<file path="config.mk">
export PLATFORM = asap7
export DESIGN_NAME = lcd_bus_rx
export DESIGN_NICKNAME = d
export VERILOG_FILES = /design/src/rtl/lcd_bus_rx.sv
export SDC_FILE = /design/constraint.sdc
export NUM_CORES = 1
export LEC_CHECK = 0
export BUFFER_PORTS_ARGS = -buffer_cell BUFx2_ASAP7_75t_R
export CORE_AREA = 1 1 24.8 25
export CORNER = TC
export DETAILED_ROUTE_END_ITERATION = 16
export DIE_AREA = 0 0 25.8 26
export PLACE_DENSITY = 0.63
export SLEW_MARGIN = 10
export SYNTH_ARGS = -nofsm -noshare
export SYNTH_HDL_FRONTEND = slang
export SYNTH_SLANG_ARGS = --single-unit
</file>
<file path="constraint.sdc">
# times in ps, capacitances in fF
create_clock -name clk_1MHz -period 1225 [get_ports clk_1MHz]
set_clock_uncertainty 10 [all_clocks]
set_input_delay 122.5 -clock clk_1MHz [delete_from_list [all_inputs] [get_ports clk_1MHz]]
set_output_delay 122.5 -clock clk_1MHz [all_outputs]
set_load 1 [all_outputs]
</file>
<file path="src/rtl/lcd_bus_rx.sv">
// Receiver for an 8-bit HD44780-style LCD write bus. It decodes each lcd_en fall and keeps a 2x16 DDRAM shadow.
// Optional macro LCD_EN_WIDTH_CHECK_EN discards enable pulses shorter than MIN_EN_CYCLES and flags err[3].
module lcd_bus_rx #(
  parameter int SYNC_STAGES   = 2,
  parameter int MIN_EN_CYCLES = 16
) (
  input  logic       clk_1MHz,
  input  logic       rst,
  input  logic       lcd_rs,
  input  logic       lcd_rw,
  input  logic       lcd_en,
  input  logic [7:0] lcd_data,
  input  logic [4:0] rd_addr,
  output logic [7:0] rd_data,
  output logic [6:0] cursor_addr,
  output logic       disp_on,
  output logic       busy,
  output logic       cmd_valid,
  output logic [7:0] cmd_code,
  output logic       char_valid,
  output logic       frame_done,
  output logic [3:0] err
);

  if (SYNC_STAGES < 2 || MIN_EN_CYCLES < 1) begin : g_bad_param
    $error("lcd_bus_rx: SYNC_STAGES must be >= 2 and MIN_EN_CYCLES >= 1");
  end

  typedef enum logic {IDLE, CLEAR} state_t;

  state_t      state, state_nxt;
  logic [10:0] sync_q [SYNC_STAGES];
  logic        en_s, en_q, strobe;
  logic        hold_rs, hold_rw;
  logic [7:0]  hold_data;
  logic        width_ok, accept, clear_start;
  logic [4:0]  clr_idx;
  logic [7:0]  shadow [32];
  logic        inc_mode, cgram_mode;
  logic [2:0]  err_q;
  logic        on_screen;
  logic [4:0]  wr_idx;

  // The whole bus goes through the same synchroniser so that en and data stay aligned.
  always_ff @(posedge clk_1MHz or posedge rst) begin
    if (rst) begin
      for (int i = 0; i < SYNC_STAGES; i++) sync_q[i] <= '0;
    end else begin
      sync_q[0] <= {lcd_en, lcd_rs, lcd_rw, lcd_data};
      for (int i = 1; i < SYNC_STAGES; i++) sync_q[i] <= sync_q[i-1];
    end
  end

  assign en_s = sync_q[SYNC_STAGES-1][10];

  always_ff @(posedge clk_1MHz or posedge rst) begin
    if (rst) begin
      en_q      <= 1'b0;
      hold_rs   <= 1'b0;
      hold_rw   <= 1'b0;
      hold_data <= '0;
    end else begin
      en_q <= en_s;
      if (en_s) {hold_rs, hold_rw, hold_data} <= sync_q[SYNC_STAGES-1][9:0];
    end
  end

  assign strobe = en_q & ~en_s;

`ifdef LCD_EN_WIDTH_CHECK_EN
  localparam int CNT_W = $clog2(MIN_EN_CYCLES + 1);
  logic [CNT_W-1:0] en_cnt;
  logic             err3_q;

  // The counter saturates at the threshold, so it never wraps on long pulses.
  always_ff @(posedge clk_1MHz or posedge rst) begin
    if (rst) begin
      en_cnt <= '0;
      err3_q <= 1'b0;
    end else begin
      if (!en_s)                                en_cnt <= '0;
      else if (en_cnt != CNT_W'(MIN_EN_CYCLES)) en_cnt <= en_cnt + 1'b1;
      if (strobe && !width_ok)                  err3_q <= 1'b1;
    end
  end

  assign width_ok = (en_cnt >= CNT_W'(MIN_EN_CYCLES));
  assign err      = {err3_q, err_q};
`else
  assign width_ok = 1'b1;
  assign err      = {1'b0, err_q};
`endif

  assign busy        = (state == CLEAR);
  assign accept      = strobe & width_ok & ~busy;
  assign clear_start = accept & ~hold_rw & ~hold_rs & (hold_data == 8'h01);

  always_ff @(posedge clk_1MHz or posedge rst) begin
    if (rst) begin
      state   <= IDLE;
      clr_idx <= '0;
    end else begin
      state   <= state_nxt;
      clr_idx <= (state == CLEAR) ? clr_idx + 5'd1 : 5'd0;
    end
  end

  // NOTE: the next state gets its default first, so no path through the case can infer a latch.
  always_comb begin
    state_nxt = state;
    case (state)
      IDLE:    if (clear_start) state_nxt = CLEAR;
      CLEAR:   if (clr_idx == 5'd31) state_nxt = IDLE;
      default: state_nxt = IDLE;
    endcase
  end

  function automatic logic [6:0] step_addr(input logic [6:0] a, input logic inc);
    if (inc) return (a == 7'h27) ? 7'h40 : (a == 7'h67) ? 7'h00 : a + 7'd1;
    else     return (a == 7'h00) ? 7'h67 : (a == 7'h40) ? 7'h27 : a - 7'd1;
  endfunction

  // Line 1 is DDRAM 0x00-0x0F and line 2 is 0x40-0x4F. Bit 6 of the address selects the shadow half.
  assign on_screen = (cursor_addr[6:4] == 3'b000) || (cursor_addr[6:4] == 3'b100);
  assign wr_idx    = {cursor_addr[6], cursor_addr[3:0]};

  // NOTE: all sequential state uses non-blocking assignments, so every register samples pre-edge values.
  always_ff @(posedge clk_1MHz or posedge rst) begin
    if (rst) begin
      cursor_addr <= '0;
      inc_mode    <= 1'b1;
      cgram_mode  <= 1'b0;
      disp_on     <= 1'b0;
      cmd_code    <= '0;
      err_q       <= '0;
      cmd_valid   <= 1'b0;
      char_valid  <= 1'b0;
      frame_done  <= 1'b0;
    end else begin
      cmd_valid  <= 1'b0;
      char_valid <= 1'b0;
      frame_done <= 1'b0;
      if (strobe && width_ok && busy) err_q[2] <= 1'b1;
      if (accept) begin
        if (hold_rw) begin
          err_q[0] <= 1'b1;
        end else if (!hold_rs) begin
          cmd_valid <= 1'b1;
          cmd_code  <= hold_data;
          casez (hold_data)
            8'b1???????: begin cursor_addr <= hold_data[6:0]; cgram_mode <= 1'b0; end
            8'b01??????: cgram_mode <= 1'b1;
            8'b001?????: if (!hold_data[4]) err_q[1] <= 1'b1;
            8'b0001????: ;
            8'b00001???: disp_on <= hold_data[2];
            8'b000001??: inc_mode <= hold_data[1];
            8'b0000001?: cursor_addr <= '0;
            8'b00000001: begin
              cursor_addr <= '0;
              inc_mode    <= 1'b1;
              cgram_mode  <= 1'b0;
            end
            default: ;
          endcase
        end else begin
          char_valid <= 1'b1;
          if (!cgram_mode) begin
            cursor_addr <= step_addr(cursor_addr, inc_mode);
            if (cursor_addr == 7'h4F) frame_done <= 1'b1;
          end
        end
      end
    end
  end

  // NOTE: the shadow must read as blanks straight out of reset, so this small array resets to spaces.
  always_ff @(posedge clk_1MHz or posedge rst) begin
    if (rst) begin
      for (int i = 0; i < 32; i++) shadow[i] <= 8'h20;
    end else if (busy) begin
      shadow[clr_idx] <= 8'h20;
    end else if (accept && !hold_rw && hold_rs && !cgram_mode && on_screen) begin
      shadow[wr_idx] <= hold_data;
    end
  end

  assign rd_data = shadow[rd_addr];

endmodule

</file>
Yosys cells after proc, flatten, opt, wreduce, memory -nomap -nowiden
Index checks and enable logic that the tools add are counted.
Storage, ports and cells
  output and inout bits: 32
  latch bits: 0
  memories kept: 0
  ROM bits: 0
  register bits: 319
  logic and storage cells: 148
  input bits: 18
  memory bits (writable): 0
Operators by class
  bitwise logic cells: 16
  div/mod/pow operators: 0
  reduce and logical (&&, ||, !) cells: 25
  eq/ne operators: 13
  $mul: 0
  mux-type cells: 35
  shifts and indexed selects: 0
  add/subtract/negate cells: 3
  order comparisons: 5
Operators by type and width (number)
  2-to-1 mux 256 bit: 2
  bitwise mux 256 bit: 1
  AND 224 bit: 1
  inverter 224 bit: 1
  demux 8 bit (select 5 bit): 2
  2-to-1 mux 7 bit: 7
  binary-select mux 8 bit (select 5 bit): 1
  2-to-1 mux 8 bit: 4
  bitwise OR 32 bit: 1
  equality test 7 bit, second input constant: 3
  greater-or-equal comparator 6 bit, second input constant: 3
  inverter 5 -> 6 bit: 3
  AND reduction 4 bit: 4
  case mux 7 bit (2 select lines): 1
  2-to-1 mux 1 bit: 13
  less-than comparator 6 x 1 -> 1 bit, second input constant: 2
  equality test 8 x 1 -> 1 bit, second input constant: 1
  adder 7 x 1 -> 7 bit, second input constant: 1
  equality test 7 x 1 -> 1 bit, second input constant: 1
  equality test 7 x 6 -> 1 bit, second input constant: 1
  logical AND 1 bit: 7
  zero test 7 bit: 1
  subtractor 7 x 1 -> 7 bit, second input constant: 1
  equality test 6 x 1 -> 1 bit, second input constant: 1
  other kinds (20): 34

Longest topological paths before layout
Gate-level depths: netlist of the first run.
  word-level depth: 9
  depth in mapped cells: 8
  mapped depth without buffers: 7

Worst setup path before layout of the first run
No wires, ideal clock.
  path type: input to output
  start: input port rd_addr[1]
  end: output port rd_data[0]
  data arrival time: 342.8 ps
  buffers on the path: 3
  data required time: 1092.5 ps
  cell stages on the path: 8
  path slack: 749.7 ps
  cell sequence: BUFx2 BUFx3 BUFx2 NAND2x1 OA211x2 OR3x1 AO33x2 OR2x2
Between the ends
  longest elaborated chain between the ends: 4
RTL lines
  start, declared: RTL line 13  | input logic [4:0] rd_addr,
  inverter 5 -> 6 bit (not written as such): RTL line 187  | assign rd_data = shadow[rd_addr];
  binary-select mux 8 bit (select 5 bit): RTL line 187
  2-to-1 mux 8 bit (not written as such) (2 in a row): RTL line 187
  end, declared: RTL line 14  | output logic [7:0] rd_data,
No other way between the ends. The select of a mux whose other input is x is not followed.

Final worst setup path of the first run
  start: input port rd_addr[1]
  end: output port rd_data[1]
Same word-level chain as after synthesis.

==> flow_summary.ini, run 1 <==
[run_status]
status = finished clean

[finish]
antenna_cells = 0
syn2layout_area_growth_pct = 8.312
drive_above_1_share_pct = 21.86
nets = 2013
fin_cells = 2184
final_cell_mix = 319 x DFFASRHQNx1, 319 x TIEHIx1, 217 x OR3x1

[sta]
period_needed_ps = 646.0
fin_crit_sh_pct = 52.73
finalMaxSlewViolations = 0
worst_slew_pin_slew_ps = 301.9
fin_setup_tns_ps = 0
max_clock_freq_mhz = 1548
setup_viol = 0
hold_viol = 0
maxSlewHeadroom_pct = 5.657
rsz0062_at_grt = false

[floorplanning]
num_rows = 88
io_pins = 50
chipWidth_um = 25.80
start_util_pct = 44.74
dieArea_um2 = 670.8
core_um2 = 564.5
fp.dieH_um = 26

[yosys]
ys_seq_area_share_pct = 47.88
synth-warning-count = 1
synthFlopType = DFFASRHQNx1
synth_top_area_share_pct = 47.88
synth.cell_area_um2 = 252.6
async_flop_share_pct = 100.0
ys_ff_latch = 319
syn_avg_cell_area_um2 = 0.1458
yosys.area.top_type = DFFASRHQNx1
synth.distinct_cells = 33
synthTopCellsByArea = DFFASRHQNx1 48%, OR3x1 7.5%, OAI21x1 6.8%, OA211x2 6.6%, NAND2x1 5.7%
syn_inst = 1732

[critical_path]
crit_start = rd_addr[1]
criticalPathCategory = input pin to primary output
cp_max_fo = 143
path_cells = BUFx6f > BUFx10 > OA211x2 > OR3x1 > AO33x2 > OR2x2 > BUFx2
critical_path_required_ps = 1093
cp-start-kind = input pin
arrival_ps = 513
reg2reg_from = busy
critPathCaptureType = primary output
cpMaxStageDelayCell = OA211x2
max_stage_delay_ps = 85

[hold_path]
min-delay-start = lcd_data[6]
hold_path.class = input pin to flip-flop

[power]
p_leak_uw = 0.1949
vdd.ir_drop.worst_mv = 0.9632
p_per_area_mw_per_mm2 = 2364

[global_routing]
first_global_vias = 15470
grt_max_degree = 144
grt_usage_pct = 11.87
grt.overflow.total = 0
grt_pass1_wl_mm = 9.831

[cts]
cts.hold.buffers_added = 0
postCtsSetupRepairBufs = 0
cts_root_buf = BUFx8
path_clk_slew_ps = 17
numCtsBuffers = 19
clock_sinks = 319
clock_latency_ps = 94
h-tree-depth = 1
cts_repair_resize_count = 0
cts_tree = done
cts_buffer_depth = 3

[drt]
wire_per_inst_um = 3.118
drc = 0
postRouteAntennaNets = 0
viasPerCell = 8.483
dr.pass1.iters = 4
drt_iter0_markers = 584
wl_mm = 6.810
via_count = 18530

[flow_run]
cap_viol_max_count = 0

[place]
hpwl_mm = 4.478
gp_congestion = 0.5912
io_buffers = 48
dp.cells = 2149
## registers in the layout, summed over array words and instances, names as in the netlist, 3 cells and up
signal and count:
clr_idx 5, shadow 256, hold_data 8, err_q 3, sync_q 21, cmd_code 8
cursor_addr 7
## cell type report
cell class / count / area, µm²
Sequential cell: 319 / 120.9
Timing Repair Buffer: 65 / 5.642
Clock inverter: 5 / 0.4520
Tap cell: 176 / 5.132
Inverter: 196 / 8.733
Clock buffer: 29 / 6.926
Tie cell: 320 / 14.00
Fill cell: 2873 / 291.0
Multi-Input combinational cell: 1074 / 111.8
## report_power, final
group / switching [µW] / internal (µW)
clock: 111 / 118
combinational: 92.0 / 67.0
sequential: 27.7 / 230
## metal layers
layer / track usage, % / wire (µm) / vias to the layer above
M7: 0 / 0 / -
M6: 0 / 0 / 0
M5: 1.272 / 105 / 0
M4: 2.602 / 828 / 83
M3: 24.98 / 3439 / 1405
M2: 28.93 / 2436 / 10850
M1: - / - / 6192
## stage by stage
stage / utilization [%] / setup slack [ps] / hold WS, ps / cell area [µm²] / power, µW
2_1_floorplan: - / 457.8 / 36.63 / 266.5 / 389.5
3_3_place_gp: 47.08 / 586.8 / 36.92 / 265.8 / 418.3
3_5_place_dp: 47.08 / 589.2 / 37.00 / 265.8 / 419.3
4_1_cts: 48.38 / 579.5 / 15.53 / 273.1 / 645.3
5_1_grt: 48.46 / 588.0 / 15.15 / 273.6 / 663.3
6_report: 48.46 / 579.0 / 19.86 / 273.6 / 646.7
## cells in the mapped netlist, types with 8 or more instances
master / number
NAND2x1: 164
AO33x2: 15
OAI21x1: 147
AND5x1: 9
AND2x2: 22
INVx1: 192
BUFx3: 26
OA21x2: 121
OR2x2: 16
AO21x1: 16
OR3x1: 217
DFFASRHQNx1: 319
OA211x2: 142
NOR2x1: 33
BUFx2: 108
AOI21x1: 51
OAI22x1: 57
AND3x1: 31
OA22x2: 8
## logic make-up (layout without fill, tap and decap cells)
kind of cell,count (synthesis),after routing,synth area share [%]
AOI/OAI and AO/OA,561,561,26.00
xor gates and xnor gates,8,8,0.5080
buffers and inverters,337,295,7.839
DFF,319,319,47.88
other,2,320,0.03463
and+or+nand+nor,505,505,17.74
## critical path, delay by kind of cell
kind                   cells  cell delay [ps]
AO/OA/AOI/OAI              2              133
buffers and inverters      3              101
AND/OR/NAND/NOR            2               59
## final timing paths
path / end / slack, ps / cells past startpoint
hold reg to reg: sync_q[7] / 31 / 1
hold / removal: sync_q[17] / 20 / 1
min in group asynchronous: sync_q[14] / 27 / 2
max in group asynchronous: shadow[133] / 904 / 3
setup / recovery: rd_data[1] / 579 / 7
setup reg to reg: shadow[101] / 748 / 6
(Power assumes the default switching activity.)
==> run 2, diff against run 1 <==
--- a/config.mk
+++ b/config.mk
@@ -10,7 +10,7 @@
 export CORNER = TC
 export DETAILED_ROUTE_END_ITERATION = 16
 export DIE_AREA = 0 0 25.8 26
-export PLACE_DENSITY = 0.63
+export PLACE_DENSITY = 0.61
 export SLEW_MARGIN = 10
 export SYNTH_ARGS = -nofsm -noshare
 export SYNTH_HDL_FRONTEND = slang
==> constraint.sdc (replaced) <==
# times in ps, capacitances in fF
create_clock -name clk_1MHz -period 634 [get_ports clk_1MHz]
set_clock_uncertainty 10 [all_clocks]
set_input_delay 63.4 -clock clk_1MHz [delete_from_list [all_inputs] [get_ports clk_1MHz]]
set_output_delay 63.4 -clock clk_1MHz [all_outputs]
set_load 1 [all_outputs]
==> flow_summary.ini, run 2 (same netlist as run 1, synthesis figures left out) <==
[drt]
wl_m2_mm = 2.455
dr.pass1.iters = 4
wl_m4_um = 712
wl_mm = 6.667
wl_m3_mm = 3.351
drt_iter0_markers = 609
viasPerCell = 8.343
wire_per_inst_um = 2.996
via_count = 18560
drc = 0
postRouteAntennaNets = 0

[sta]
max_clock_freq_mhz = 1995
setup_viol = 0
fin_crit_sh_pct = 79.07
period_needed_ps = 501.3
fin_setup_tns_ps = 0
finalMaxSlewViolations = 0
rsz0062_at_grt = false
maxSlewHeadroom_pct = 31.63
worst_slew_pin_slew_ps = 218.8
hold_viol = 0

[cts]
path_clk_slew_ps = 15
clock_sinks = 319
cts_buffer_depth = 3
postCtsSetupRepairBufs = 0
cts_tree = done
cts.hold.buffers_added = 34
clock_latency_ps = 90
cts_repair_resize_count = 0
cts_root_buf = BUFx8
numCtsBuffers = 19
h-tree-depth = 1

[critical_path]
critical_path_required_ps = 561
reg2reg_from = busy
arrival_ps = 428
reg2reg_depth = 6
reg2reg_to = shadow[101]
critPathCaptureType = primary output
criticalPathCategory = input pin to primary output
critPathCapture = rd_data[1]
crit_start = rd_addr[1]
cp_max_fo = 75
cp-start-kind = input pin
ff2ff_setup_slack_ps = 173

[global_routing]
grt_usage_pct = 11.72
grt_max_degree = 103
grt_pass1_wl_mm = 9.735
grt.overflow.total = 0
first_global_vias = 15510

[place]
gp_congestion = 0.6314
hpwl_mm = 4.400
io_buffers = 48

[flow_run]
cap_viol_max_count = 0

[power]
p_leak_uw = 0.1976
p_per_area_mw_per_mm2 = 4494
total_power_uw = 1243
vdd.ir_drop.worst_mv = 1.938

[finish]
drive_above_1_share_pct = 23.43
multi_input_area_um2 = 111.8
seqCellArea_um2 = 120.9
regMostFlops = shadow
largest_register_ff_count = 256
antenna_cells = 0
nFillCells = 2864
syn2layout_area_growth_pct = 9.530
final_cell_mix = 319 x DFFASRHQNx1, 319 x TIEHIx1, 217 x OR3x1
reg_top3 = shadow x256, sync_q x21
utilization_pct = 49.01
nets = 2056

[floorplanning]
dieArea_um2 = 670.8
num_rows = 88
io_pins = 50
chipWidth_um = 25.80
start_util_pct = 44.74
fp.dieH_um = 26
core_um2 = 564.5

[hold_path]
hold_path.class = input pin to async pin

[run_status]
status = finished clean
## run 2: cell types whose count changed in the layout (fill, tap and decap cells not counted), sizes merged
| cell | before | now |
|---|---|---|
| INV | 201 | 204 |
| BUF | 94 | 131 |
| CKINVDC | 0 | 1 |
## run 2: final cells by class
| cell class | instances | share of cell area (%) |
|---|---|---|
| clock buffers | 23 | 2.282 |
| clock inverters | 9 | 0.3689 |
| multi-input cells | 1074 | 40.40 |
| inverters | 196 | 3.173 |
| flip-flops and latches | 319 | 43.71 |
| repair buffers | 108 | 3.152 |
| well taps | 176 | 1.855 |
| tie cells | 320 | 5.059 |
## run 2: metal layers
layer | global-route usage [%] | part of all wire [%] | vias up
M7 | 0 | 0 | -
M6 | 0 | 0 | 0
M5 | 1.794 | 2.2 | 0
M4 | 2.356 | 11 | 80
M3 | 23.96 | 50 | 1352
M2 | 29.11 | 37 | 10860
M1 | - | - | 6276
## run 2: worst min path at each step
stage                      from            to  slack (ps)  cells past startpoint
finish                      rst  hold_data[7]          15                      4
global route        lcd_data[5]    sync_q[16]          10                      4
CTS                         rst   shadow[241]           4                      3
detailed placement   sync_q[11]     sync_q[0]          37                      1
global placement     sync_q[12]     sync_q[1]          37                      1
floorplan            sync_q[21]          en_s          37                      1
## run 2: power by group
part	leakage (µW)	total, µW	internal [µW]	switching [µW]
registers	0.0473	498	445	52.8
logic	0.140	308	132	176
clock network	0.0108	437	217	221
total	0.198	1240	793	450
## run 2: critical path, cell delays in order
cell     delay, ps
BUFx6f          38
BUFx10          73
NAND2x1         17
OA211x2         38
OR3x1           28
AO33x2          46
OR2x2           28
BUFx2           21
## run 2: per-stage QoR
step	area (µm²)	setup WS (ps)	hold slack [ps]	std cells
2_1_floorplan	266.5	135.4	36.63	2050
3_3_place_gp	266.8	186.6	36.85	2158
3_5_place_dp	266.8	186.5	36.91	2158
4_1_cts	276.6	181.3	3.779	2224
5_1_grt	276.7	137.3	10.33	2225
6_report	276.7	132.7	14.81	2225
==> run 3, diff against run 2 <==
==> constraint.sdc (replaced) <==
# times in ps, capacitances in fF
create_clock -name clk_1MHz -period 510 [get_ports clk_1MHz]
set_clock_uncertainty 10 [all_clocks]
set_input_delay 51 -clock clk_1MHz [delete_from_list [all_inputs] [get_ports clk_1MHz]]
set_output_delay 51 -clock clk_1MHz [all_outputs]
set_load 1 [all_outputs]
==> flow_summary.ini, run 3 (same netlist as run 1, synthesis figures left out) <==
[run_status]
status = finished clean

[power]
netSwitchingFraction_pct = 35.46
total_power_uw = 1533
switchingPower_uw = 543.6
comb_power_share_pct = 26.3
p_per_area_mw_per_mm2 = 5511
clkPwrFrac_pct = 34.2
power_frac_seq_pct = 39.5
vdd.ir_drop.worst_mv = 2.492
p_leak_uw = 0.1998
internal-power_uw = 989.2

[critical_path]
critical_path_required_ps = 449
reg2reg_to = shadow[213]
cp_max_fo = 42
ff2ff_setup_slack_ps = 79
reg2reg_depth = 5
critPathCaptureType = primary output
arrival_ps = 381
cp-start-kind = input pin
reg2reg_from = hold_rs
criticalPathCategory = input pin to primary output

[sta]
maxSlewHeadroom_pct = 13.95
setup_viol = 0
worst_slew_pin_slew_ps = 275.3
period_needed_ps = 441.8
max_clock_freq_mhz = 2263
finalMaxSlewViolations = 0
rsz0062_at_grt = false
hold_viol = 0
fin_setup_tns_ps = 0
fin_crit_sh_pct = 86.63

[finish]
drive_above_1_share_pct = 24.13
regMostFlops = shadow
nets = 2078
utilization_pct = 49.27
final_cell_mix = 319 x DFFASRHQNx1, 319 x TIEHIx1, 217 x OR3x1
antenna_cells = 0
largest_register_ff_count = 256
reg_top3 = shadow x256, sync_q x21
syn2layout_area_growth_pct = 10.13

[global_routing]
grt.overflow.total = 0
top_usage_layer = M2
grt_pass1_wl_mm = 9.751
grt_usage_pct = 11.70
use_m2_pct = 27.81
grt_use_m4_pct = 2.607
first_global_vias = 15720
gr-usage-m3_pct = 25.04
grt_max_degree = 84

[cts]
cts_root_buf = BUFx8
h-tree-depth = 1
clock_latency_ps = 92
postCtsSetupRepairBufs = 0
path_clk_slew_ps = 17
cts_tree = done
cts_buffer_depth = 3
numCtsBuffers = 19
clock_sinks = 319

[drt]
drt_iter0_markers = 374
dr.pass1.iters = 4
drc = 0
via_count = 18510
postRouteAntennaNets = 0
wire_per_inst_um = 2.975
wl_mm = 6.677
viasPerCell = 8.248

[hold_path]
hold_path.class = input pin to async pin

[floorplanning]
num_rows = 88
io_pins = 50
chipWidth_um = 25.80
core_um2 = 564.5
fp.dieH_um = 26
start_util_pct = 44.74
dieArea_um2 = 670.8

[flow_run]
cap_viol_max_count = 0

[place]
hpwl_mm = 4.439
gp_congestion = 0.6023
io_buffers = 48
-- run 3: cell types whose count changed in the layout (fill, tap and decap cells not counted) --
cell and change:
BUFx2 +15, BUFx6f +10, BUFx10 -3, BUFx3 +2, INVx3 -2, BUFx8 +1
CKINVDCx5p33 -1, INVx4 -1, INVx5 -1, INVx6 -1
-- run 3: critical path, cell delays in order --
cell and delay [ps]:
BUFx2 45, INVx1 24, BUFx3 48, OA211x2 65
OR3x1 29, AO33x2 46, OR2x2 28, BUFx2 21
-- run 3: power by group through the flow --
stage                     sequential [µW]  clock (µW)  combinational [µW]
after global routing                  610         547                 421
after CTS                             607         527                 400
after global placement                618           0                 392
after floorplan                       604           0                 331
final                                 606         524                 403
after detailed placement              617           0                 393
-- run 3: worst max-delay path by stage --
stage | from | end | slack [ps] | cells past startpoint
floorplan | rst | inc_mode | 24 | 1
global placement | rd_addr[0] | rd_data[5] | 81 | 8
detailed placement | rd_addr[0] | rd_data[5] | 79 | 8
CTS | rd_addr[0] | rd_data[5] | 77 | 8
global route | rd_addr[0] | rd_data[5] | 63 | 8
finish | rd_addr[0] | rd_data[1] | 68 | 8
-- run 3: cell type report --
| cell class | instances | area (µm²) |
|---|---|---|
| clock buffer | 26 | 6.503 |
| clock inverter | 3 | 0.2479 |
| fill | 2882 | 286.4 |
| inverter | 196 | 8.777 |
| multi-input combinational | 1074 | 111.8 |
| sequential | 319 | 120.9 |
| tap | 176 | 5.132 |
| tie | 320 | 14.00 |
| timing repair buffer | 130 | 10.82 |
-- run 3: timing repair --
item / in CTS / in global routing
hold buffers: 46 / 1
resized for setup: 0 / 0
endpoints found under the hold margin: 86 / 2
-- run 3: per-layer routing --
layer | share of wire (%) | up-vias | wire [µm]
M7 | 0 | - | 0
M6 | 0 | 0 | 0
M5 | 1.8 | 0 | 121
M4 | 11 | 78 | 716
M3 | 52 | 1293 | 3439
M2 | 36 | 10820 | 2399
M1 | - | 6317 | -
-- run 3: metrics by stage --
step	instances	cell area [µm²]	hold slack, ps	worst slack [ps]
global placement	2168	268.0	36.80	81.05
CTS	2243	278.1	2.696	77.28
global route	2244	278.2	12.12	62.93
finish	2244	278.2	15.65	68.17
floorplan	2050	266.5	30.62	23.75
detailed placement	2168	268.0	37.00	78.90
